This run uses the ASAP7 PDK with modified .lib files. The gates' delay, capacitance and power values were changed, so the results differ from those of the original ASAP7. The other PDK files (.lef, .gds, wire RC) are unchanged.

**src/rtl/fp_pkg.sv**
```systemverilog
// Shared floating-point types and constants for the FP adder result path.
// Contents:
//   FP32_QNAN     - canonical quiet NaN written in place of any incoming NaN
//   FP32_EXP_ONES - biased exponent value shared by infinities and NaNs
//   fp32_t        - packed IEEE-754 single-precision word
//   fp_flags_t    - exception flags {nv, of, uf}, with nv as the MSB
package fp_pkg;

  typedef logic [31:0] fp32_t;

  typedef struct packed {
    logic nv;
    logic of;
    logic uf;
  } fp_flags_t;

  localparam fp32_t      FP32_QNAN     = 32'h7FC0_0000;
  localparam logic [7:0] FP32_EXP_ONES = 8'hFF;

endpackage

```
**src/rtl/fp_add_result_buf_if.sv**
```systemverilog
// Valid/ready result channel between the FP adder, the result buffer and the
// writeback arbiter.
// Signals:
//   in_valid / in_ready           - adder-side handshake
//   in_result                     - packed FP32 result from the adder
//   in_overflow / in_underflow    - adder exception flags
//   in_tag                        - issue tag travelling with the result
//   out_valid / out_ready         - writeback-side handshake
//   out_result / out_flags / out_tag - head entry {nv, of, uf}
// Modports:
//   slave  - the buffer (consumes in_*, produces out_*)
//   master - the environment (produces in_*, consumes out_*)
interface fp_add_result_buf_if #(
  parameter int TAG_W = 4
);
  import fp_pkg::*;

  logic             in_valid;
  logic             in_ready;
  fp32_t            in_result;
  logic             in_overflow;
  logic             in_underflow;
  logic [TAG_W-1:0] in_tag;

  logic             out_valid;
  logic             out_ready;
  fp32_t            out_result;
  logic [2:0]       out_flags;
  logic [TAG_W-1:0] out_tag;

  modport slave (
    input  in_valid, in_result, in_overflow, in_underflow, in_tag, out_ready,
    output in_ready, out_valid, out_result, out_flags, out_tag
  );

  modport master (
    output in_valid, in_result, in_overflow, in_underflow, in_tag, out_ready,
    input  in_ready, out_valid, out_result, out_flags, out_tag
  );

endinterface

```
**src/rtl/fp_result_fifo.sv**
```systemverilog
// Generic synchronous valid/ready FIFO with an occupancy count.
// Full and empty are derived from the count, so pointer equality is never
// ambiguous. Output data reads zero while empty.
// Ports:
//   clk, rst                 - clock, synchronous active-high reset
//   push_valid/ready/data    - write side; ready = not full (no pop lookahead)
//   pop_valid/ready/data     - read side; data comes straight from rd_ptr
//   count                    - entries held
// Parameters: DEPTH (power of two, >= 2), WIDTH (entry width).
module fp_result_fifo #(
  parameter int DEPTH = 2,
  parameter int WIDTH = 39
) (
  input  logic                     clk,
  input  logic                     rst,
  input  logic                     push_valid,
  output logic                     push_ready,
  input  logic [WIDTH-1:0]         push_data,
  output logic                     pop_valid,
  input  logic                     pop_ready,
  output logic [WIDTH-1:0]         pop_data,
  output logic [$clog2(DEPTH):0]   count
);

  localparam int               PTR_W    = $clog2(DEPTH);
  localparam logic [PTR_W:0]   CNT_FULL = (PTR_W+1)'(DEPTH);

  logic [WIDTH-1:0] mem [DEPTH];
  logic [PTR_W-1:0] wr_ptr;
  logic [PTR_W-1:0] rd_ptr;
  logic             push;
  logic             pop;

  assign push_ready = (count != CNT_FULL);
  assign pop_valid  = (count != '0);
  assign push       = push_valid & push_ready;
  assign pop        = pop_valid & pop_ready;
  assign pop_data   = pop_valid ? mem[rd_ptr] : '0;

  // Control state: pointers wrap naturally because DEPTH is a power of two.
  always_ff @(posedge clk) begin
    if (rst) begin
      wr_ptr <= '0;
      rd_ptr <= '0;
      count  <= '0;
    end else begin
      if (push) wr_ptr <= wr_ptr + 1'b1;
      if (pop)  rd_ptr <= rd_ptr + 1'b1;
      case ({push, pop})
        2'b10:   count <= count + 1'b1;
        2'b01:   count <= count - 1'b1;
        default: count <= count;
      endcase
    end
  end

  // Storage: not reset; a zero count makes stale entries invisible.
  always_ff @(posedge clk) begin
    if (push) mem[wr_ptr] <= push_data;
  end

endmodule

```
**src/rtl/fp_add_result_buf.sv**
```systemverilog
// Result buffer behind the single-precision FP adder.
// Holds each {result, flags, tag} in a small FIFO so a stalled writeback
// arbiter never forces a recompute, and accumulates sticky exception flags
// as entries retire.
// Ports:
//   clk, rst      - clock, synchronous active-high reset (flushes entries)
//   bus           - fp_add_result_buf_if.slave: adder and writeback channels
//   flags_clr     - clears sticky_flags (flags retiring that cycle survive)
//   sticky_flags  - accumulated {nv, of, uf}
//   occupancy     - entries held
// Optional build macro FP_RESULT_CANON_NAN_EN: NaNs are replaced with the
// canonical quiet NaN at capture and signalling NaNs raise nv. Without it the
// result is stored untouched and nv is always 0.
module fp_add_result_buf
  import fp_pkg::*;
#(
  parameter int DEPTH = 2,
  parameter int TAG_W = 4
) (
  input  logic                     clk,
  input  logic                     rst,
  fp_add_result_buf_if.slave       bus,
  input  logic                     flags_clr,
  output logic [2:0]               sticky_flags,
  output logic [$clog2(DEPTH):0]   occupancy
);

  localparam int ENTRY_W = 32 + 3 + TAG_W;

`ifdef FP_RESULT_CANON_NAN_EN
  function automatic logic is_nan(fp32_t v);
    return (v[30:23] == FP32_EXP_ONES) && (v[22:0] != 23'd0);
  endfunction

  function automatic logic is_snan(fp32_t v);
    return is_nan(v) && !v[22];
  endfunction

  function automatic fp32_t canon_result(fp32_t v);
    return is_nan(v) ? FP32_QNAN : v;
  endfunction
`endif

  fp32_t               result_p0;
  fp_flags_t           flags_p0;
  logic [ENTRY_W-1:0]  entry_p0;
  logic [ENTRY_W-1:0]  head;
  fp_flags_t           head_flags;
  logic                pop;

  // Capture stage: shape the incoming result and flags into one entry.
`ifdef FP_RESULT_CANON_NAN_EN
  assign result_p0 = canon_result(bus.in_result);
  assign flags_p0  = '{nv: is_snan(bus.in_result),
                       of: bus.in_overflow,
                       uf: bus.in_underflow};
`else
  assign result_p0 = bus.in_result;
  assign flags_p0  = '{nv: 1'b0,
                       of: bus.in_overflow,
                       uf: bus.in_underflow};
`endif
  assign entry_p0 = {result_p0, flags_p0, bus.in_tag};

  // Buffer stage.
  fp_result_fifo #(
    .DEPTH (DEPTH),
    .WIDTH (ENTRY_W)
  ) u_fifo (
    .clk        (clk),
    .rst        (rst),
    .push_valid (bus.in_valid),
    .push_ready (bus.in_ready),
    .push_data  (entry_p0),
    .pop_valid  (bus.out_valid),
    .pop_ready  (bus.out_ready),
    .pop_data   (head),
    .count      (occupancy)
  );

  assign bus.out_result = head[ENTRY_W-1 -: 32];
  assign head_flags     = head[TAG_W +: 3];
  assign bus.out_flags  = head_flags;
  assign bus.out_tag    = head[TAG_W-1:0];
  assign pop            = bus.out_valid & bus.out_ready;

  // Retire stage: flags retiring in the same cycle as a clear are kept.
  always_ff @(posedge clk) begin
    if (rst) begin
      sticky_flags <= 3'b000;
    end else begin
      sticky_flags <= (flags_clr ? 3'b000 : sticky_flags)
                    | (pop ? head_flags : 3'b000);
    end
  end

endmodule

```
**src/flat_wrapper.sv**
```systemverilog
// flat-port wrapper written by rule: the top's interface ports become plain ports
module fp_add_result_buf_flat import fp_pkg::*;
#(
  parameter int DEPTH = 2,
  parameter int TAG_W = 4
)
  (clk, rst, flags_clr, sticky_flags, occupancy, bus_in_valid, bus_in_result, bus_in_overflow, bus_in_underflow, bus_in_tag, bus_out_ready, bus_in_ready, bus_out_valid, bus_out_result, bus_out_flags, bus_out_tag);
  fp_add_result_buf_if #(.TAG_W(TAG_W)) bus_i ();
  input  logic clk;
  input  logic rst;
  input  logic flags_clr;
  output logic [2:0] sticky_flags;
  output logic [$clog2(DEPTH):0] occupancy;
  input wire logic [$bits(bus_i.in_valid)-1:0] bus_in_valid;
  input wire logic [$bits(bus_i.in_result)-1:0] bus_in_result;
  input wire logic [$bits(bus_i.in_overflow)-1:0] bus_in_overflow;
  input wire logic [$bits(bus_i.in_underflow)-1:0] bus_in_underflow;
  input wire logic [$bits(bus_i.in_tag)-1:0] bus_in_tag;
  input wire logic [$bits(bus_i.out_ready)-1:0] bus_out_ready;
  output wire logic [$bits(bus_i.in_ready)-1:0] bus_in_ready;
  output wire logic [$bits(bus_i.out_valid)-1:0] bus_out_valid;
  output wire logic [$bits(bus_i.out_result)-1:0] bus_out_result;
  output wire logic [$bits(bus_i.out_flags)-1:0] bus_out_flags;
  output wire logic [$bits(bus_i.out_tag)-1:0] bus_out_tag;
  assign bus_i.in_valid = bus_in_valid;
  assign bus_i.in_result = bus_in_result;
  assign bus_i.in_overflow = bus_in_overflow;
  assign bus_i.in_underflow = bus_in_underflow;
  assign bus_i.in_tag = bus_in_tag;
  assign bus_i.out_ready = bus_out_ready;
  assign bus_in_ready = bus_i.in_ready;
  assign bus_out_valid = bus_i.out_valid;
  assign bus_out_result = bus_i.out_result;
  assign bus_out_flags = bus_i.out_flags;
  assign bus_out_tag = bus_i.out_tag;
  fp_add_result_buf #(.DEPTH(DEPTH), .TAG_W(TAG_W)) u_core (.clk(clk), .rst(rst), .bus(bus_i), .flags_clr(flags_clr), .sticky_flags(sticky_flags), .occupancy(occupancy));
endmodule
```
**config.mk**
```make
export PLATFORM = asap7
export DESIGN_NAME = fp_add_result_buf_flat
export DESIGN_NICKNAME = d
export VERILOG_FILES = /design/src/rtl/fp_pkg.sv /design/src/rtl/fp_add_result_buf_if.sv /design/src/rtl/fp_result_fifo.sv /design/src/rtl/fp_add_result_buf.sv /design/src/flat_wrapper.sv
export SDC_FILE = /design/constraint.sdc
export NUM_CORES = 1
export LEC_CHECK = 0
export ABC_CLOCK_PERIOD_IN_PS = 779
export BUFFER_PORTS_ARGS = -buffer_cell BUFx3_ASAP7_75t_R
export CAP_MARGIN = 20
export CELL_PAD_IN_SITES_DETAIL_PLACEMENT = 1
export CELL_PAD_IN_SITES_GLOBAL_PLACEMENT = 1
export CORE_MARGIN = 2.5
export CORE_UTILIZATION = 40
export CORNER = TC
export CTS_BUF_LIST = BUFx8_ASAP7_75t_R BUFx16f_ASAP7_75t_R
export DETAILED_ROUTE_END_ITERATION = 12
export PLACE_DENSITY_LB_ADDON = 0.15
export SYNTH_ARGS = -nofsm -noshare
export SYNTH_HDL_FRONTEND = slang
export SYNTH_SLANG_ARGS = --single-unit
export TC_NLDM_LIB_FILES = /design/modified/asap7sc7p5t_AO_RVT_TT_nldm_211120.lib /design/modified/asap7sc7p5t_INVBUF_RVT_TT_nldm_220122.lib /design/modified/asap7sc7p5t_OA_RVT_TT_nldm_211120.lib /design/modified/asap7sc7p5t_SIMPLE_RVT_TT_nldm_211120.lib /design/modified/asap7sc7p5t_SEQ_RVT_TT_nldm_220123.lib
```
**constraint.sdc**
```tcl
# times in ps, capacitances in fF
create_clock -name clk -period 779 [get_ports clk]
set_input_delay 38.95 -clock clk [delete_from_list [all_inputs] [get_ports clk]]
set_output_delay 38.95 -clock clk [all_outputs]
set_load 5 [all_outputs]
```
**asap7_excerpts/config.mk**
```make
# From asap7/config.mk (excerpt)
# A value set with ?= is a default, which the design's own settings replace.
export DONT_USE_CELLS          = *x1p*_ASAP7* *xp*_ASAP7*
export DONT_USE_CELLS          += SDF* ICG*
export MIN_ROUTING_LAYER       ?= M2
export MIN_CLK_ROUTING_LAYER   ?= M4
export MAX_ROUTING_LAYER       ?= M7
```
**asap7_excerpts/tech.lef**
```lef
# From asap7/lef/asap7_tech_1x_201209.lef (excerpt)
LAYER M2
  TYPE ROUTING ;
  DIRECTION HORIZONTAL ;
  WIDTH 0.018 ;
  PITCH 0.045 0.036 ;
END M2
LAYER M3
  TYPE ROUTING ;
  DIRECTION VERTICAL ;
  PITCH 0.036 ;
  WIDTH 0.018 ;
END M3
LAYER M4
  TYPE ROUTING ;
  DIRECTION HORIZONTAL ;
  PITCH 0.048 ;
  WIDTH 0.024 ;
END M4
LAYER M5
  TYPE ROUTING ;
  DIRECTION VERTICAL ;
  PITCH 0.048 ;
  WIDTH 0.024 ;
END M5
LAYER M6
  TYPE ROUTING ;
  DIRECTION HORIZONTAL ;
  PITCH 0.064 ;
  WIDTH 0.032 ;
END M6
LAYER M7
  TYPE ROUTING ;
  DIRECTION VERTICAL ;
  PITCH 0.064 ;
  WIDTH 0.032 ;
  TYPE ROUTING ;
  DIRECTION VERTICAL ;
END M7
# From asap7/lef/asap7sc7p5t_28_R_1x_220121a.lef (excerpt)
SITE asap7sc7p5t
  CLASS CORE ;
  SIZE 0.054 BY 0.270 ;
END asap7sc7p5t
```
**asap7_excerpts/setRC.tcl**
```tcl
# From asap7/setRC.tcl (excerpt)
# kohm/um and fF/um, for estimates until the routed wires are extracted.
set_layer_rc -layer M2 -resistance 4.62311E-02 -capacitance 1.84542E-01
set_layer_rc -layer M3 -resistance 3.63251E-02 -capacitance 1.53955E-01
set_layer_rc -layer M4 -resistance 2.03083E-02 -capacitance 1.89434E-01
set_layer_rc -layer M5 -resistance 1.93005E-02 -capacitance 1.71593E-01
set_layer_rc -layer M6 -resistance 1.18619E-02 -capacitance 1.76146E-01
set_layer_rc -layer M7 -resistance 1.25311E-02 -capacitance 1.47030E-01
set_wire_rc -signal -resistance 3.23151E-02 -capacitance 1.73323E-01
set_wire_rc -clock -resistance 5.13971E-02 -capacitance 1.44549E-01
```
**asap7_excerpts/modified/cells.lib**
```liberty
/* modified .lib (not the original values) */
/* An excerpt, not the whole library; the values are the modified ones that the flow read. It holds,
   for a selection of cell families, the type with the most total area after synthesis of the first
   run. It also covers part of the worst setup path after synthesis of the first run. Some of that
   path's arcs have their delay table, with only the index points near the path's slews and loads.
   Of an arc's conditions, only those that set its delay on the path are kept. The other tables are
   samples, cut to their first index points. All files have the units and conditions of the first.
   Everything else is left out. */
/* /design/modified/asap7sc7p5t_AO_RVT_TT_nldm_211120.lib (modified) */
library (asap7sc7p5t_AO_RVT_TT_nldm_211120) {
  delay_model : table_lookup;
  capacitive_load_unit (1,ff);
  leakage_power_unit : "1pW";
  time_unit : "1ps";
  voltage_unit : "1V";
  nom_voltage : 0.7;
  lu_table_template (delay_template_7x7_x1) {
    variable_1 : input_net_transition;
    variable_2 : total_output_net_capacitance;
  }
  cell (AO21x1_ASAP7_75t_R) {
    area : 0.08748;
    leakage_power () {
      value : 160.16;
    }
    pin (Y) {
      direction : output;
      function : "(A1 * A2) + (B)";
      timing () {
        related_pin : "A1";
        timing_sense : positive_unate;
        timing_type : combinational;
        cell_rise (delay_template_7x7_x1) {
          index_1 ("5, 10");
          index_2 ("0.72, 1.44");
          values ( \
            "15.6505, 18.7223", \
            "16.6904, 19.7607" \
          );
        }
      }
    }
    pin (A1) {
      direction : input;
      capacitance : 0.589387;
      rise_capacitance : 0.589387;
      fall_capacitance : 0.580328;
    }
    pin (A2) {
      direction : input;
      capacitance : 0.604221;
      rise_capacitance : 0.604221;
      fall_capacitance : 0.603787;
    }
    pin (B) {
      direction : input;
      capacitance : 0.604981;
      rise_capacitance : 0.598381;
      fall_capacitance : 0.604981;
    }
  }
}
/* /design/modified/asap7sc7p5t_INVBUF_RVT_TT_nldm_220122.lib (modified) */
library (asap7sc7p5t_INVBUF_RVT_TT_nldm_211120) {
  lu_table_template (delay_template_7x7_x1) {
    variable_1 : input_net_transition;
    variable_2 : total_output_net_capacitance;
  }
  cell (BUFx2_ASAP7_75t_R) {
    area : 0.0729;
    leakage_power () {
      value : 140.519;
    }
    pin (Y) {
      direction : output;
      function : "A";
      timing () {
        related_pin : "A";
        timing_sense : positive_unate;
        timing_type : combinational;
        cell_rise (delay_template_7x7_x1) {
          index_1 ("40, 80");
          index_2 ("2.88, 5.76, 11.52");
          values ( \
            "25.7632, 30.812, 40.4018", \
            "31.945, 37.0305, 46.6718" \
          );
        }
      }
    }
    pin (A) {
      direction : input;
      capacitance : 0.448794;
      rise_capacitance : 0.448794;
      fall_capacitance : 0.448753;
    }
  }
  cell (BUFx3_ASAP7_75t_R) {
    area : 0.08748;
    pin (Y) {
      direction : output;
      function : "A";
      timing () {
        related_pin : "A";
        timing_sense : positive_unate;
        timing_type : combinational;
        cell_rise (delay_template_7x7_x1) {
          index_1 ("20, 40");
          index_2 ("5.76, 11.52, 23.04");
          values ( \
            "22.3776, 28.8518, 41.6065", \
            "26.8335, 33.3892, 46.1303" \
          );
        }
      }
    }
    pin (A) {
      direction : input;
      capacitance : 0.528856;
      rise_capacitance : 0.528856;
      fall_capacitance : 0.528835;
    }
  }
  cell (INVx1_ASAP7_75t_R) {
    area : 0.04374;
    leakage_power () {
      value : 82.3657;
    }
    pin (Y) {
      direction : output;
      function : "!A";
      timing () {
        related_pin : "A";
        timing_sense : negative_unate;
        timing_type : combinational;
        cell_rise (delay_template_7x7_x1) {
          index_1 ("5, 10");
          index_2 ("0.72, 1.44, 2.88");
          values ( \
            "10.1535, 14.4666, 22.896", \
            "12.7881, 17.0754, 25.45" \
          );
        }
      }
    }
    pin (A) {
      direction : input;
      capacitance : 0.52074;
      rise_capacitance : 0.52074;
      fall_capacitance : 0.520503;
    }
  }
}
/* /design/modified/asap7sc7p5t_OA_RVT_TT_nldm_211120.lib (modified) */
library (asap7sc7p5t_OA_RVT_TT_nldm_211120) {
  lu_table_template (delay_template_7x7_x1) {
    variable_1 : input_net_transition;
    variable_2 : total_output_net_capacitance;
  }
  power_lut_template (power_template_7x7_x1) {
    variable_1 : input_transition_time;
    variable_2 : total_output_net_capacitance;
  }
  cell (OA211x2_ASAP7_75t_R) {
    area : 0.11664;
    leakage_power () {
      value : 204.395;
    }
    pin (Y) {
      direction : output;
      function : "(A1 * B * C) + (A2 * B * C)";
      timing () {
        related_pin : "B";
        timing_sense : positive_unate;
        timing_type : combinational;
        when : "(A1 * !A2 * C)";
        cell_rise (delay_template_7x7_x1) {
          index_1 ("20, 40");
          index_2 ("2.88, 5.76");
          values ( \
            "40.242, 48.2641", \
            "45.6331, 53.7009" \
          );
        }
      }
      internal_power () {
        related_pin : "C";
        when : "(!A1 * A2 * B)";
        rise_power (power_template_7x7_x1) {
          index_1 ("5, 10");
          index_2 ("1.44, 2.88, 5.76");
          values ( \
            "0.251782, 0.260053, 0.270619", \
            "0.249145, 0.257602, 0.268894" \
          );
        }
      }
    }
    pin (A1) {
      direction : input;
      capacitance : 0.541782;
      rise_capacitance : 0.536267;
      fall_capacitance : 0.541782;
    }
    pin (A2) {
      direction : input;
      capacitance : 0.573768;
      rise_capacitance : 0.573483;
      fall_capacitance : 0.573768;
    }
    pin (B) {
      direction : input;
      capacitance : 0.437131;
      rise_capacitance : 0.437131;
      fall_capacitance : 0.430179;
    }
    pin (C) {
      direction : input;
      capacitance : 0.448944;
      rise_capacitance : 0.448944;
      fall_capacitance : 0.4394;
    }
  }
}
/* /design/modified/asap7sc7p5t_SIMPLE_RVT_TT_nldm_211120.lib (modified) */
library (asap7sc7p5t_SIMPLE_RVT_TT_nldm_211120) {
  lu_table_template (delay_template_7x7_x1) {
    variable_1 : input_net_transition;
    variable_2 : total_output_net_capacitance;
  }
  power_lut_template (power_template_7x7_x1) {
    variable_1 : input_transition_time;
    variable_2 : total_output_net_capacitance;
  }
  cell (AND2x2_ASAP7_75t_R) {
    area : 0.08748;
    leakage_power () {
      value : 200.713;
    }
    pin (Y) {
      direction : output;
      function : "(A * B)";
      timing () {
        related_pin : "A";
        timing_sense : positive_unate;
        timing_type : combinational;
        cell_rise (delay_template_7x7_x1) {
          index_1 ("5, 10");
          index_2 ("1.44, 2.88");
          values ( \
            "17.8557, 21.1482", \
            "18.9687, 22.2513" \
          );
        }
      }
    }
    pin (A) {
      direction : input;
      capacitance : 0.531659;
      rise_capacitance : 0.531659;
      fall_capacitance : 0.517113;
    }
    pin (B) {
      direction : input;
      capacitance : 0.578954;
      rise_capacitance : 0.578627;
      fall_capacitance : 0.578954;
    }
  }
  cell (NAND2x1_ASAP7_75t_R) {
    area : 0.08748;
    leakage_power () {
      value : 141.415;
    }
    pin (Y) {
      direction : output;
      function : "(!A) + (!B)";
      timing () {
        related_pin : "A";
        timing_sense : negative_unate;
        timing_type : combinational;
        cell_rise (delay_template_7x7_x1) {
          index_1 ("40, 80");
          index_2 ("1.44, 2.88, 5.76");
          values ( \
            "40.2593, 51.1109, 69.5173", \
            "55.4075, 69.8838, 92.7716" \
          );
        }
      }
      internal_power () {
        related_pin : "B";
        rise_power (power_template_7x7_x1) {
          index_1 ("5, 10");
          index_2 ("0.72, 1.44");
          values ( \
            "0.27727, 0.288299", \
            "0.266362, 0.275003" \
          );
        }
      }
    }
    pin (A) {
      direction : input;
      capacitance : 0.831754;
      rise_capacitance : 0.831754;
      fall_capacitance : 0.801336;
    }
    pin (B) {
      direction : input;
      capacitance : 0.831878;
      rise_capacitance : 0.830628;
      fall_capacitance : 0.831878;
    }
  }
  cell (NOR2x1_ASAP7_75t_R) {
    area : 0.08748;
    leakage_power () {
      value : 138.686;
    }
    pin (Y) {
      direction : output;
      function : "(!A * !B)";
      timing () {
        related_pin : "A";
        timing_sense : negative_unate;
        timing_type : combinational;
        cell_rise (delay_template_7x7_x1) {
          index_1 ("5, 10");
          index_2 ("0.72, 1.44, 2.88");
          values ( \
            "10.8255, 14.098, 20.545", \
            "12.5793, 15.8777, 22.3581" \
          );
        }
      }
    }
    pin (A) {
      direction : input;
      capacitance : 0.911238;
      rise_capacitance : 0.877006;
      fall_capacitance : 0.911238;
    }
    pin (B) {
      direction : input;
      capacitance : 0.925634;
      rise_capacitance : 0.925634;
      fall_capacitance : 0.923386;
    }
  }
  cell (OR3x1_ASAP7_75t_R) {
    area : 0.08748;
    leakage_power () {
      value : 165.961;
    }
    pin (Y) {
      direction : output;
      function : "(A) + (B) + (C)";
      timing () {
        related_pin : "A";
        timing_sense : positive_unate;
        timing_type : combinational;
        cell_rise (delay_template_7x7_x1) {
          index_1 ("5, 10, 20");
          index_2 ("0.72, 1.44, 2.88");
          values ( \
            "11.9742, 14.7285, 19.9626", \
            "13.4824, 16.2314, 21.4738", \
            "16.0699, 18.8256, 24.0737" \
          );
        }
      }
    }
    pin (A) {
      direction : input;
      capacitance : 0.455462;
      rise_capacitance : 0.455462;
      fall_capacitance : 0.453847;
    }
    pin (B) {
      direction : input;
      capacitance : 0.425858;
      rise_capacitance : 0.417142;
      fall_capacitance : 0.425858;
    }
    pin (C) {
      direction : input;
      capacitance : 0.426078;
      rise_capacitance : 0.416549;
      fall_capacitance : 0.426078;
    }
  }
  cell (TIELOx1_ASAP7_75t_R) {
    area : 0.04374;
    leakage_power () {
      value : 3.01317;
    }
    pin (L) {
      direction : output;
      function : "0";
    }
  }
}
/* /design/modified/asap7sc7p5t_SEQ_RVT_TT_nldm_220123.lib (modified) */
library (asap7sc7p5t_SEQ_RVT_TT_nldm_220123) {
  lu_table_template (delay_template_7x7) {
    variable_1 : input_net_transition;
    variable_2 : total_output_net_capacitance;
  }
  power_lut_template (passive_power_template_7x1) {
    variable_1 : input_transition_time;
  }
  cell (DFFHQNx1_ASAP7_75t_R) {
    area : 0.2916;
    leakage_power () {
      value : 367.579;
    }
    pin (QN) {
      direction : output;
      function : "IQN";
      timing () {
        related_pin : "CLK";
        timing_sense : non_unate;
        timing_type : rising_edge;
        cell_fall (delay_template_7x7) {
          index_1 ("5, 10, 20");
          index_2 ("2.88, 5.76");
          values ( \
            "89.5962, 108.484", \
            "92.2383, 111.127", \
            "97.2105, 116.104" \
          );
        }
      }
    }
    pin (CLK) {
      direction : input;
      capacitance : 0.474736;
      rise_capacitance : 0.474467;
      fall_capacitance : 0.474736;
      internal_power () {
        when : "(!D * !QN)";
        fall_power (passive_power_template_7x1) {
          index_1 ("5, 10");
          values ( \
            "0.522192, 0.519069" \
          );
        }
      }
    }
    pin (D) {
      direction : input;
      capacitance : 0.558822;
      rise_capacitance : 0.558822;
      fall_capacitance : 0.555706;
    }
    ff (IQN,IQNN) {
      clocked_on : "CLK";
      next_state : "!D";
    }
  }
}
```
(results with the modified .lib)
# Word level (Yosys, flattened, before mapping)
# Memory sizes are Yosys's and may differ from the RTL's. A register that Yosys moved wholly into a read port is not among the register bits.
# Index checks and enable logic that the tools add are counted.
dict set report classes {
  n_addsub 4
  eq_ne 3
  n_mux 8
  n_bitwise 3
  n_reduce_logical 2
}
# operator n
set ops {}
lappend ops {{39-bit two-way mux} 1}
lappend ops {{3-bit two-way mux} 2}
lappend ops {{1-bit two-way mux} 4}
lappend ops {{2-bit case mux with 2 select lines} 1}
lappend ops {{2-bit nonzero test} 2}
lappend ops {{3-bit bitwise OR} 1}
lappend ops {{1-bit adder, second input constant} 2}
lappend ops {{2-bit by 1-bit adder with 2-bit output, second input constant} 1}
lappend ops {{1-bit bitwise AND} 2}
lappend ops {{2-bit by 1-bit equality test with 1-bit output, second input constant} 1}
lappend ops {{2-bit equality test, second input constant} 1}
lappend ops {{2-bit != test, second input constant} 1}
lappend ops {{2-bit by 1-bit subtractor with 2-bit output, second input constant} 1}
dict set report totals {
  ff_bits 7
  mem_bits_rw 76
  out_inout_bits 46
  wordCells 25
  memories 1
}
# name words width rd rd_ports_with_merged_regs wr line_no
set memory_table {}
lappend memory_table {u_core.u_fifo.mem 2 38 1 1 1 fp_result_fifo.sv:28} ;# logic [WIDTH-1:0] mem [DEPTH];

# Longest topological paths before layout
# Gate-level depths: netlist of the first run.
dict set report depth {
  depth_word 4
  depth_mapped 8
  depth_no_buf 4
}

# By module
# From an unflattened synthesis of the first run, not the netlist that was laid out.
dict set report hier_totals {
  hier_cells 433
  area_unflattened_um2 56.541
}
# module instances cells_per_inst area_each_um2 seq_area_each_um2
set by_module_without_submodules {}
lappend by_module_without_submodules {fp_result_fifo 1 416 54.617 24.203}
lappend by_module_without_submodules {fp_add_result_buf 1 17 1.925 0.875}

# Least setup slack after synthesis of the first run
# OpenSTA, ideal clock, no wires.
dict set report synth_timing {
  kind {register to output}
  startpoint {register u_core.u_fifo.count[1]}
  endpoint {output port bus_out_result[22]}
  arrival_time_ps 256.0
  required_time_ps 740.0
  slack_ps 484.0
  stages_incl_launch_ff 5
  path_buffers 2
  path_cell_list {DFFHQNx1 > NAND2x1 > BUFx2 > BUFx3 > OA211x2}
}
dict set report synth_between {
  elab_chain_cells 2
}
# item line_no
set synth_lines {}
lappend synth_lines {{from (decl)} fp_result_fifo.sv:22} ;# output logic [$clog2(DEPTH):0] count
lappend synth_lines {{from (signal assigned)} fp_result_fifo.sv:50} ;# 2'b10: count <= count + 1'b1;
lappend synth_lines {{from (signal assigned)} fp_result_fifo.sv:51} ;# 2'b01: count <= count - 1'b1;
lappend synth_lines {{from (signal assigned)} fp_result_fifo.sv:52} ;# default: count <= count;
lappend synth_lines {{2-bit nonzero test} fp_result_fifo.sv:35} ;# assign pop_valid = (count != '0);
lappend synth_lines {{named net bus_out_valid} flat_wrapper.sv:21} ;# output wire logic [$bits(bus_i.out_valid)-1:0] bus_out_valid;
lappend synth_lines {{39-bit two-way mux} fp_result_fifo.sv:38} ;# assign pop_data = pop_valid ? mem[rd_ptr] : '0;
lappend synth_lines {{to (decl)} flat_wrapper.sv:22} ;# output wire logic [$bits(bus_i.out_result)-1:0] bus_out_result;
# The timed path passes the listed nets, and every way through them passes these cells.

# Cells and area after synthesis of the first run, for the excerpt's cell types
# lib_cell n total_area_um2
set synth_cell_usage {}
lappend synth_cell_usage {DFFHQNx1 83 24.203}
lappend synth_cell_usage {NAND2x1 77 6.736}
lappend synth_cell_usage {OA211x2 40 4.666}
lappend synth_cell_usage {NOR2x1 39 3.412}
lappend synth_cell_usage {AO21x1 30 2.624}
lappend synth_cell_usage {INVx1 46 2.012}
lappend synth_cell_usage {BUFx2 18 1.312}
lappend synth_cell_usage {BUFx3 6 0.525}
lappend synth_cell_usage {AND2x2 4 0.350}
lappend synth_cell_usage {OR3x1 1 0.087}
lappend synth_cell_usage {TIELOx1 1 0.044}
lappend synth_cell_usage {{types not in the excerpt (13)} 71 8.077}
lappend synth_cell_usage {total 416 54.048}

# Worst setup path after synthesis of the first run, arc by arc
# OpenSTA, ideal clock, no wires.
dict set report synth_launch {
  kind {register to output}
  launch_clk_at_ps 0.0
}
# lib_cell pins edges input_slew_ps fanout output_load_fF arc_delay_ps t_out_ps
set synth_arcs {}
lappend synth_arcs {DFFHQNx1 CLK->QN rise->fall 0.0 4 3.82 93.1 93.1}
lappend synth_arcs {NAND2x1 A->Y fall->rise 62.2 5 2.22 55.6 148.8}
lappend synth_arcs {BUFx2 A->Y rise->rise 60.7 10 5.22 33.1 181.8}
lappend synth_arcs {BUFx3 A->Y rise->rise 23.0 10 8.93 26.6 208.5}
lappend synth_arcs {OA211x2 B->Y rise->rise 25.1 1 5.00 47.5 256.0}
dict set report synth_capture {
  arrival_time_ps 256.0
  required_time_ps 740.0
  slack_ps 484.0
}

(results with the modified .lib)
==> impl_metrics.ini, run 1 <==
[floorplan]
fp.coreArea_sq_um = 131.0
dieArea_sq_um = 276.4
die_w_um = 16.62
die-height_um = 16.62
placementRows = 42
design.portCount = 89
initial_core_util = 0.4124

[power]
powerDensity_nw_per_um2 = 5710
power.ir.vdd_worst_mv = 1.575
report.power.total_w = 0.0003614
cellLeakagePower_nw = 75.49

[synth]
post_synthesis_cell_type_count = 24
portion_of_the_post_synthesis_area_used_by_sequential_elements = 0.4478
synth-seq-cells = 83
post_synth_instance_area_sq_um = 54.05
yosysWarnings = 1
post_synth_inst_count = 416
mean_syn_cell_area_sq_um = 0.1299

[sta]
timing.slew.headroom = 0.2404
final.hold.worst_slack_ps = 4.728
timing.final.max_slew_violations = 0
setup_total_negative_slack_ps = 0
rsz_0062_raised_after_global_routing = false
achievable-frequency_mhz = 2221
finalWorstPathRequiredPeriod_ps = 450.3
worst_clock_skew_ps = 2.887
fin_crit_sh = 0.5781
report.final.setup_viol = 0
timing_worst_slew_pin_value_ps = 243.1
report.final.hold_viol_count = 0

[global_route]
grt_pass1_wl_mm = 1.762
globalRouteTotalUtil = 0.04975
grt_start_max_net_pins = 62
globalRouteOverflowTotal = 0
grt_pass1_vias = 3535

[drt]
detail_route.vias_per_cell = 6.178
wl_per_cell_um = 1.951
routed_length_on_m2_um = 454
detail_route.iter0.violations = 78
detailroute.wirelength.m4_um = 108
dr_total_vias = 3546
drc = 0
initial_drt_pass_iterations = 4
dr_wl_m3_um = 467
postRouteWirelength_mm = 1.120
antenna_left = 0
route.top_layer_used = M5

[run]
drv_cap = 0

[cts]
clkTransAtPathRegs_ps = 15
h-tree-depth = 3
cts_num_sinks = 83
worstSkewPairLatency_ps = 44
clk_path_buf_depth = 2
cts.repair_timing.setup_buffer_count = 0
tritoncts_buffers = 9
cts_resized = 0
cts_tree = built
cts-hold-fix-buffers = 0
clockRootBuffer = BUFx8

[worst_setup_path]
worst-path-max-fanout = 41
timing.rr.start = u_core.u_fifo.count[0]$_SDFFE_PP0P_
critPathKind = reg2out
required_ps = 740
critical_path_arrival_ps = 411
worst_setup_start_kind = register
end_kind = output port

[worst_hold_path]
min-delay-path-class = in2reg
timing.hold.worst.start = bus_in_result[27]

[placed_design]
port_buffer_count = 86
dp_hpwl_um = 805.5
gp_routability_congestion = 0.5076

[layout]
num-nets-final = 528
postLayoutCoreUtil = 0.4830
syn2layout_area_growth_pct = 17.10
drive_gt1_frac = 0.4204
n_antenna_cell = 0

[status]
run_status = finished clean
## routing by layer
metal	global-route usage	up-vias
M1	-	1482
M2	0.1015	1845
M3	0.08556	153
M4	0.02810	66
M5	0.03153	0
M6	0	0
M7	0	-
## report_power, final
group	switching, W	total (W)	internal [W]
Combinational	0.0000472	0.000110	0.0000623
Clock	0.0000471	0.0000863	0.0000392
Sequential	0.0000169	0.000166	0.000149
## area by class of cell
cell class / instances / area (sq um)
flip-flops and latches: 83 / 24.23
inverters: 48 / 2.202
repair buffers: 90 / 7.873
well taps: 84 / 2.449
multi-input cells: 251 / 24.25
clock inverters: 7 / 0.6269
tie cells: 2 / 0.08748
clock buffers: 9 / 1.575
fillers: 880 / 67.75
## cells by family (layout without fill, tap and decap cells)
| logic type | Yosys count | in the layout | synth area share |
|---|---|---|---|
| other | 1 | 2 | 0.0008093 |
| buffers and inverters | 81 | 154 | 0.1028 |
| AO/OA/AOI/OAI | 127 | 127 | 0.2468 |
| flip-flops | 83 | 83 | 0.4478 |
| AND/OR/NAND/NOR | 124 | 124 | 0.2018 |
## Yosys cell counts
master,count,area [sq um]
BUFx6f,1,0.1458
OR3x1,1,0.08748
INVx4,1,0.08748
AOI21x1,2,0.2333
INVx5,1,0.1021
AO21x1,30,2.624
BUFx4f,5,0.5832
BUFx12f,3,0.7873
OA21x2,41,4.184
AND2x2,4,0.3499
AO21x2,10,1.021
OA211x2,40,4.666
DFFHQNx1,83,24.20
AND3x1,2,0.1750
NOR2x1,39,3.412
TIELOx1,1,0.04374
INVx1,46,2.012
NAND2x2,1,0.1458
AO211x2,1,0.2333
NAND2x1,77,6.736
BUFx3,6,0.5249
AO221x1,1,0.1458
AO32x1,2,0.2333
BUFx2,18,1.312
## flip-flops by register name, indices dropped and copies added, names as in the netlist, named ones only
signal / flops
u_core.u_fifo.wr_ptr: 1
u_core.u_fifo.mem: 76
u_core.sticky_flags: 2
u_core.u_fifo.rd_ptr: 1
u_core.u_fifo.count: 2
## final timing paths
check,endpoint,slack [ps],cells after the start
hold / removal,u_core.u_fifo.mem[0][33]$_DFFE_PP_,5,2
setup / recovery,bus_out_flags[1],329,4
hold reg to reg,u_core.u_fifo.mem[1][17]$_DFFE_PP_,94,2
setup reg to reg,u_core.u_fifo.mem[0][5]$_DFFE_PP_,359,5
## per-stage QoR
stage / area (sq um) / setup WS (ps) / std cells
finish: 63.29 / 328.7 / 574
global route: 63.29 / 308.5 / 574
detailed placement: 61.09 / 365.2 / 558
floorplan: 54.09 / 484.0 / 417
global placement: 61.09 / 369.9 / 558
CTS: 63.29 / 335.1 / 574
## layout by cell type (no fill, tap or decap), types with 4 or more instances in the layout
master | synthesis | final
AND2x2 | 4 | 4
AO21x1 | 30 | 30
AO21x2 | 10 | 10
BUFx3 | 6 | 90
BUFx8 | 0 | 9
DFFHQNx1 | 83 | 82
INVx1 | 46 | 46
NAND2x1 | 77 | 77
NOR2x1 | 39 | 39
OA211x2 | 40 | 40
OA21x2 | 41 | 41
## worst max-delay path, stage by stage (launching register included)
cell and delay [ps]:
DFFHQNx3 177, BUFx3 66, NAND2x1 39, OA211x2 39, BUFx3 21
(Power assumes the default switching activity.)
==> inputs of run 2 (changes only) <==
--- a/config.mk
+++ b/config.mk
@@ -5,7 +5,7 @@
 export SDC_FILE = /design/constraint.sdc
 export NUM_CORES = 1
 export LEC_CHECK = 0
-export ABC_CLOCK_PERIOD_IN_PS = 779
+export ABC_CLOCK_PERIOD_IN_PS = 420
 export BUFFER_PORTS_ARGS = -buffer_cell BUFx3_ASAP7_75t_R
 export CAP_MARGIN = 20
 export CELL_PAD_IN_SITES_DETAIL_PLACEMENT = 1
==> constraint.sdc (replaced) <==
# times in ps, capacitances in fF
create_clock -name clk -period 420 [get_ports clk]
set_input_delay 21 -clock clk [delete_from_list [all_inputs] [get_ports clk]]
set_output_delay 21 -clock clk [all_outputs]
set_load 5 [all_outputs]
(results with the modified .lib)
==> run 2 against run 1 <==
Net effect: via count is 4.2% higher; critical path depth unchanged; power up 83%; setup slack got worse by 250 ps; cell count up 7.8%; sequential share of layout area is 1.8 points lower; cell area increased by 5.0%; clock skew down 0.97 ps; combinational power rose by 93%; non-clock buffer count up 45; clock power rose by 69%.
==> impl_metrics.ini, run 2 (synthesis results as in run 1) <==
[floorplan]
fp.coreArea_sq_um = 131.0
die-height_um = 16.62
initial_core_util = 0.4124
placementRows = 42
die_w_um = 16.62
design.portCount = 89
dieArea_sq_um = 276.4

[placed_design]
dp.cells = 562
dp_hpwl_um = 808.5
detailedPlace.worstSlack_ps = 103.4
port_buffer_count = 86
gp_routability_congestion = 0.5176

[drt]
postRouteWirelength_mm = 1.152
routed_length_on_m2_um = 476
drc = 0
detail_route.vias_per_cell = 5.971
detailroute.wirelength.m4_um = 95
detail_route.iter0.violations = 47
wl_per_cell_um = 1.861
antenna_left = 0
initial_drt_pass_iterations = 4
dr_total_vias = 3696
dr_wl_m3_um = 498

[cts]
clk_path_buf_depth = 2
clkTransAtPathRegs_ps = 14
h-tree-depth = 3
clockRootBuffer = BUFx8
cts_resized = 0
tritoncts_buffers = 9
cts-hold-fix-buffers = 38
cts_tree = built
cts_num_sinks = 83
worstSkewPairLatency_ps = 43
cts.repair_timing.setup_buffer_count = 0

[layout]
largest_registers = u_core.u_fifo.mem: 76 flops, u_core.sticky_flags: 2 flops, u_core.u_fifo.count: 2 flops
largest_register_by_flop_count = u_core.u_fifo.mem
fillcell_total = 920
drive_gt1_frac = 0.4636
multi_input_comb_area_sq_um = 24.25
mostFrequentLayoutCells = BUFx3 (93), DFFHQNx1 (82), NAND2x1 (77), INVx1 (49)
sequential_cell_area_sq_um = 24.23
n_antenna_cell = 0
final_cells = 619
postLayoutCoreUtil = 0.5071
layout.cells.most_common = BUFx3
syn2layout_area_growth_pct = 22.96
largest_register_ff_count = 76
num-nets-final = 573

[power]
power.ir.vdd_worst_mv = 2.650
powerDensity_nw_per_um2 = 9972
sequential_group_share_of_total_power = 0.460
power.clock.fraction = 0.220
p_sw_w = 0.0001983
combinationalPowerShare = 0.319
cellLeakagePower_nw = 78.45
p_int_w = 0.0004643
netSwitchingFraction = 0.2993

[worst_setup_path]
crit_chain = NAND2x1 > BUFx3 > OA211x2 > BUFx3
cp.buffers_inverters = 2
worst-path-max-fanout = 24
end_kind = output port
critical-path-slowest-cell = DFFHQNx1
critical_path_depth = 4
required_ps = 399
reg2regPathDepth = 5
worst_setup_start_kind = register
critPathKind = reg2out
most_frequent_cp_cell = BUFx3
critical_path_arrival_ps = 318
path_delay_family = flip-flops
critPathMaxStageDelay_ps = 121

[sta]
report.final.setup_viol = 0
timing.slew.headroom = 0.5764
fin_crit_sh = 0.8083
worst_clock_skew_ps = 1.914
rsz_0062_raised_after_global_routing = false
achievable-frequency_mhz = 2946
report.final.hold_viol_count = 0
setup_total_negative_slack_ps = 0
timing.final.max_slew_violations = 0
timing_worst_slew_pin_value_ps = 135.5
final_critical_path_setup_slack_ps = 80.53
finalWorstPathRequiredPeriod_ps = 339.5

[run]
drv_cap = 0

[global_route]
globalRouteOverflowTotal = 0
m4_track_demand_over_resource = 0.02656
grt_pass1_vias = 3691
grt.m2_usage = 0.1045
grt_start_max_net_pins = 49
grt_use_m3 = 0.09176
grt_pass1_wl_mm = 1.835
globalRouteTotalUtil = 0.05121
grt_most_used_layer = M2

[worst_hold_path]
hold_crit_depth = 3
min-delay-path-class = in2reg

[status]
run_status = finished clean
## run 2: cell count changes in the layout (fill, tap and decap cells not counted), sizes merged
cell / delta
BUF: +45
## run 2: cell type report
type | count | area share
flip-flops and latches | 83 | 0.3646
well taps | 84 | 0.03686
clock inverters | 7 | 0.005924
repair buffers | 135 | 0.1696
multi-input cells | 251 | 0.3649
inverters | 48 | 0.03313
clock buffers | 9 | 0.02369
tie cells | 2 | 0.001316
## run 2: path summary, 6_finish.rpt
check	startpoint	endpoint	slack, ps
setup / recovery	u_core.u_fifo.count[0]$_SDFFE_PP0P_	bus_out_result[9]	81
hold / removal	bus_in_result[10]	u_core.u_fifo.mem[0][16]$_DFFE_PP_	2
setup reg to reg	u_core.u_fifo.count[0]$_SDFFE_PP0P_	u_core.u_fifo.mem[0][14]$_DFFE_PP_	98
hold reg to reg	u_core.u_fifo.mem[1][17]$_DFFE_PP_	u_core.u_fifo.mem[1][17]$_DFFE_PP_	92
## run 2: worst reg2reg max path: cells and delay by family (launching register included)
kind                   cells  stage delay [ps]
flip-flops                 1              121
buffers and inverters      2               78
AO/OA/AOI/OAI              2               65
AND/OR/NAND/NOR            1               52
## run 2: stage by stage
step | area (sq um) | hold WS, ps | total power [W]
final | 66.46 | 1.916 | 0.0006627
after global routing | 66.46 | 0.2942 | 0.0006880
after CTS | 66.24 | 0.7064 | 0.0006697
after detailed placement | 61.50 | 37.17 | 0.0005186
after global placement | 61.50 | 36.96 | 0.0005164
after floorplan | 54.09 | 23.12 | 0.0004846
## run 2: power groups by stage
| stage | sequential [W] | combinational (W) | clock, W |
|---|---|---|---|
| after global placement | 0.000311 | 0.000206 | 0 |
| after CTS | 0.000306 | 0.000214 | 0.000150 |
| final | 0.000305 | 0.000212 | 0.000146 |
| after global routing | 0.000308 | 0.000223 | 0.000157 |
| after floorplan | 0.000307 | 0.000177 | 0 |
| after detailed placement | 0.000311 | 0.000208 | 0 |
## run 2: layer usage
| layer | vias up | part of all wire |
|---|---|---|
| M5 | 0 | 0.070 |
| M7 | - | 0 |
| M3 | 139 | 0.43 |
| M4 | 60 | 0.082 |
| M6 | 0 | 0 |
| M2 | 1925 | 0.41 |
| M1 | 1572 | - |
==> inputs of run 3 (changes only) <==
--- a/config.mk
+++ b/config.mk
@@ -5,13 +5,13 @@
 export SDC_FILE = /design/constraint.sdc
 export NUM_CORES = 1
 export LEC_CHECK = 0
-export ABC_CLOCK_PERIOD_IN_PS = 420
+export ABC_CLOCK_PERIOD_IN_PS = 290
 export BUFFER_PORTS_ARGS = -buffer_cell BUFx3_ASAP7_75t_R
 export CAP_MARGIN = 20
 export CELL_PAD_IN_SITES_DETAIL_PLACEMENT = 1
 export CELL_PAD_IN_SITES_GLOBAL_PLACEMENT = 1
 export CORE_MARGIN = 2.5
-export CORE_UTILIZATION = 40
+export CORE_UTILIZATION = 39
 export CORNER = TC
 export CTS_BUF_LIST = BUFx8_ASAP7_75t_R BUFx16f_ASAP7_75t_R
 export DETAILED_ROUTE_END_ITERATION = 12
==> constraint.sdc (replaced) <==
# times in ps, capacitances in fF
create_clock -name clk -period 290 [get_ports clk]
set_input_delay 14.5 -clock clk [delete_from_list [all_inputs] [get_ports clk]]
set_output_delay 14.5 -clock clk [all_outputs]
set_load 5 [all_outputs]
(results with the modified .lib)
==> run 3 against run 2 <==
Net effect: the run now ends with setup timing unresolved; register-to-register slack worse by 100 ps; wire length up 11%; die area grew 1.8%; combinational power increased by 59%; largest cell class unchanged; sequential power increased by 46%; clock-buffer cell count unchanged; sequential share of layout area shrank 2.8 points; largest power group unchanged; critical path depth increased by 2; first-iteration DRC count increased by 36%.
==> impl_metrics.ini, run 3 (synthesis results as in run 1) <==
[status]
run_status = complete, but fails checks
violations = setup timing

[placed_design]
dp_hpwl_um = 861.5
port_buffer_count = 86
dp.cells = 567
gp_routability_congestion = 0.5196

[layout]
largest_register_by_flop_count = u_core.u_fifo.mem
n_antenna_cell = 0
largest_register_ff_count = 76
drive_gt1_frac = 0.5337
final_cells = 663
num-nets-final = 620
largest_registers = u_core.u_fifo.mem: 76 flops, u_core.sticky_flags: 2 flops, u_core.u_fifo.count: 2 flops
sequential_cell_area_sq_um = 24.23
mostFrequentLayoutCells = BUFx3 (89), DFFHQNx1 (82), BUFx2 (76), NAND2x1 (60), INVx1 (49)
multi_input_comb_area_sq_um = 25.24
syn2layout_area_growth_pct = 33.05
layout.cells.most_common = BUFx3
fillcell_total = 976

[drt]
drc = 0
detail_route.vias_per_cell = 5.937
detail_route.iter0.violations = 64
detailroute.wirelength.m4_um = 103
routed_length_on_m2_um = 499
antenna_left = 0
initial_drt_pass_iterations = 2
dr_wl_m3_um = 584
wl_per_cell_um = 1.925
postRouteWirelength_mm = 1.276
dr_total_vias = 3936

[power]
power.clock.fraction = 0.206
sequential_group_share_of_total_power = 0.452
cellLeakagePower_nw = 86.55
p_sw_w = 0.0002943
p_int_w = 0.0006898
report.power.total_w = 0.0009842
power.ir.vdd_worst_mv = 3.754
combinationalPowerShare = 0.342
netSwitchingFraction = 0.2990
powerDensity_nw_per_um2 = 13690

[worst_hold_path]
timing.hold.worst.start = bus_in_result[23]
min-delay-path-class = in2reg
hold_crit_depth = 3
whs_endpoint = u_core.u_fifo.mem[1][29]$_DFFE_PP_

[cts]
h-tree-depth = 3
tritoncts_buffers = 9
worstSkewPairLatency_ps = 42
cts_tree = built
clk_path_buf_depth = 2
clockRootBuffer = BUFx8
cts_num_sinks = 83
clkTransAtPathRegs_ps = 13

[floorplan]
dieArea_sq_um = 281.3
die_w_um = 16.77
design.portCount = 89
die-height_um = 16.77
placementRows = 42
fp.coreArea_sq_um = 132.9
initial_core_util = 0.4067

[global_route]
grt_pass1_vias = 4071
grt.m2_usage = 0.1094
grt_use_m3 = 0.1058
grt_start_max_net_pins = 48
grt_pass1_wl_mm = 1.998
globalRouteTotalUtil = 0.05523
globalRouteOverflowTotal = 0
m4_track_demand_over_resource = 0.02639
grt_most_used_layer = M2

[worst_setup_path]
worst-path-max-fanout = 47
end_kind = register
regToRegEndpoint = u_core.u_fifo.mem[1][5]$_DFFE_PP_
worst_setup_start_kind = register
reg2regPathDepth = 6
critical_path_arrival_ps = 317
critPathKind = reg2reg
timing.rr.start = u_core.u_fifo.count[1]$_SDFFE_PP0P_
required_ps = 315
r2r_setup_slack_ps = -2

[sta]
report.final.hold_viol_count = 0
rsz_0062_raised_after_global_routing = true
fin_crit_sh = 1.007
finalWorstPathRequiredPeriod_ps = 292.1
timing.final.max_slew_violations = 0
timing.slew.headroom = 0.7367
worst_clock_skew_ps = 1.959
final_critical_path_setup_slack_ps = -2.067
achievable-frequency_mhz = 3424
timing_worst_slew_pin_value_ps = 84.25
report.final.setup_viol = 4

[run]
drv_cap = 0
[run 3: what timing repair did]
item | in CTS | in global routing
hold buffers | 76 | 0
setup buffers | 5 | 1
cloned | 1 | 0
hold endpoints to repair | 77 | 0
setup endpoints to repair | 38 | 42
pin swaps | 2 | 1
gates resized for setup | 20 | 12
[run 3: routing by layer]
metal / vias to the layer above / share of wire
M7: - / 0
M6: 0 / 0
M5: 0 / 0.069
M4: 66 / 0.081
M3: 147 / 0.46
M2: 2060 / 0.39
M1: 1663 / -
[run 3: worst max-delay path by stage]
| stage | startpoint | endpoint | slack, ps | depth (start not counted) |
|---|---|---|---|---|
| finish | u_core.u_fifo.count[1]$_SDFFE_PP0P_ | u_core.u_fifo.mem[1][5]$_DFFE_PP_ | -2 | 6 |
| global route | u_core.u_fifo.count[1]$_SDFFE_PP0P_ | u_core.u_fifo.mem[1][10]$_DFFE_PP_ | -11 | 6 |
| CTS | u_core.u_fifo.count[0]$_SDFFE_PP0P_ | bus_out_result[9] | 2 | 5 |
| detailed placement | u_core.u_fifo.count[1]$_SDFFE_PP0P_ | u_core.u_fifo.mem[1][9]$_DFFE_PP_ | 0.6 | 5 |
| global placement | u_core.u_fifo.count[0]$_SDFFE_PP0P_ | u_core.sticky_flags[1]$_SDFF_PP0_ | 7 | 5 |
| floorplan | u_core.u_fifo.count[1]$_SDFFE_PP0P_ | u_core.u_fifo.mem[1][10]$_DFFE_PP_ | 10 | 5 |
[run 3: critical path: stages (launching register included)]
cell      delay [ps]
DFFHQNx1          92
BUFx3             25
INVx4             15
AO211x2           26
BUFx6f            26
NAND2x1           39
OA21x2            32
[run 3: through the flow]
stage	setup WS (ps)	utilization	cell area (sq um)	setup TNS, ps	hold slack [ps]
2_1_floorplan	9.818	-	54.15	0	16.62
3_3_place_gp	7.140	0.4692	62.34	0	30.56
3_5_place_dp	0.5708	0.4692	62.34	0	30.58
4_1_cts	1.762	0.5354	71.15	0	1.683
5_1_grt	-10.64	0.5411	71.91	-213.9	1.019
6_report	-2.067	0.5411	71.91	-5.002	3.601
[run 3: power by group through the flow]
stage	clock, W	sequential, W	combinational [W]
CTS	0.000207	0.000444	0.000334
floorplan	0	0.000445	0.000257
finish	0.000203	0.000445	0.000337
global route	0.000219	0.000448	0.000353
global placement	0	0.000450	0.000302
detailed placement	0	0.000451	0.000306
[run 3: layout make-up]
class | count | share of cell area
inverters | 48 | 0.03062
repair buffers | 182 | 0.2216
flip-flops and latches | 83 | 0.3370
clock inverters | 4 | 0.002636
multi-input cells | 251 | 0.3510
well taps | 84 | 0.03406
tie cells | 2 | 0.001217
clock buffers | 9 | 0.02190
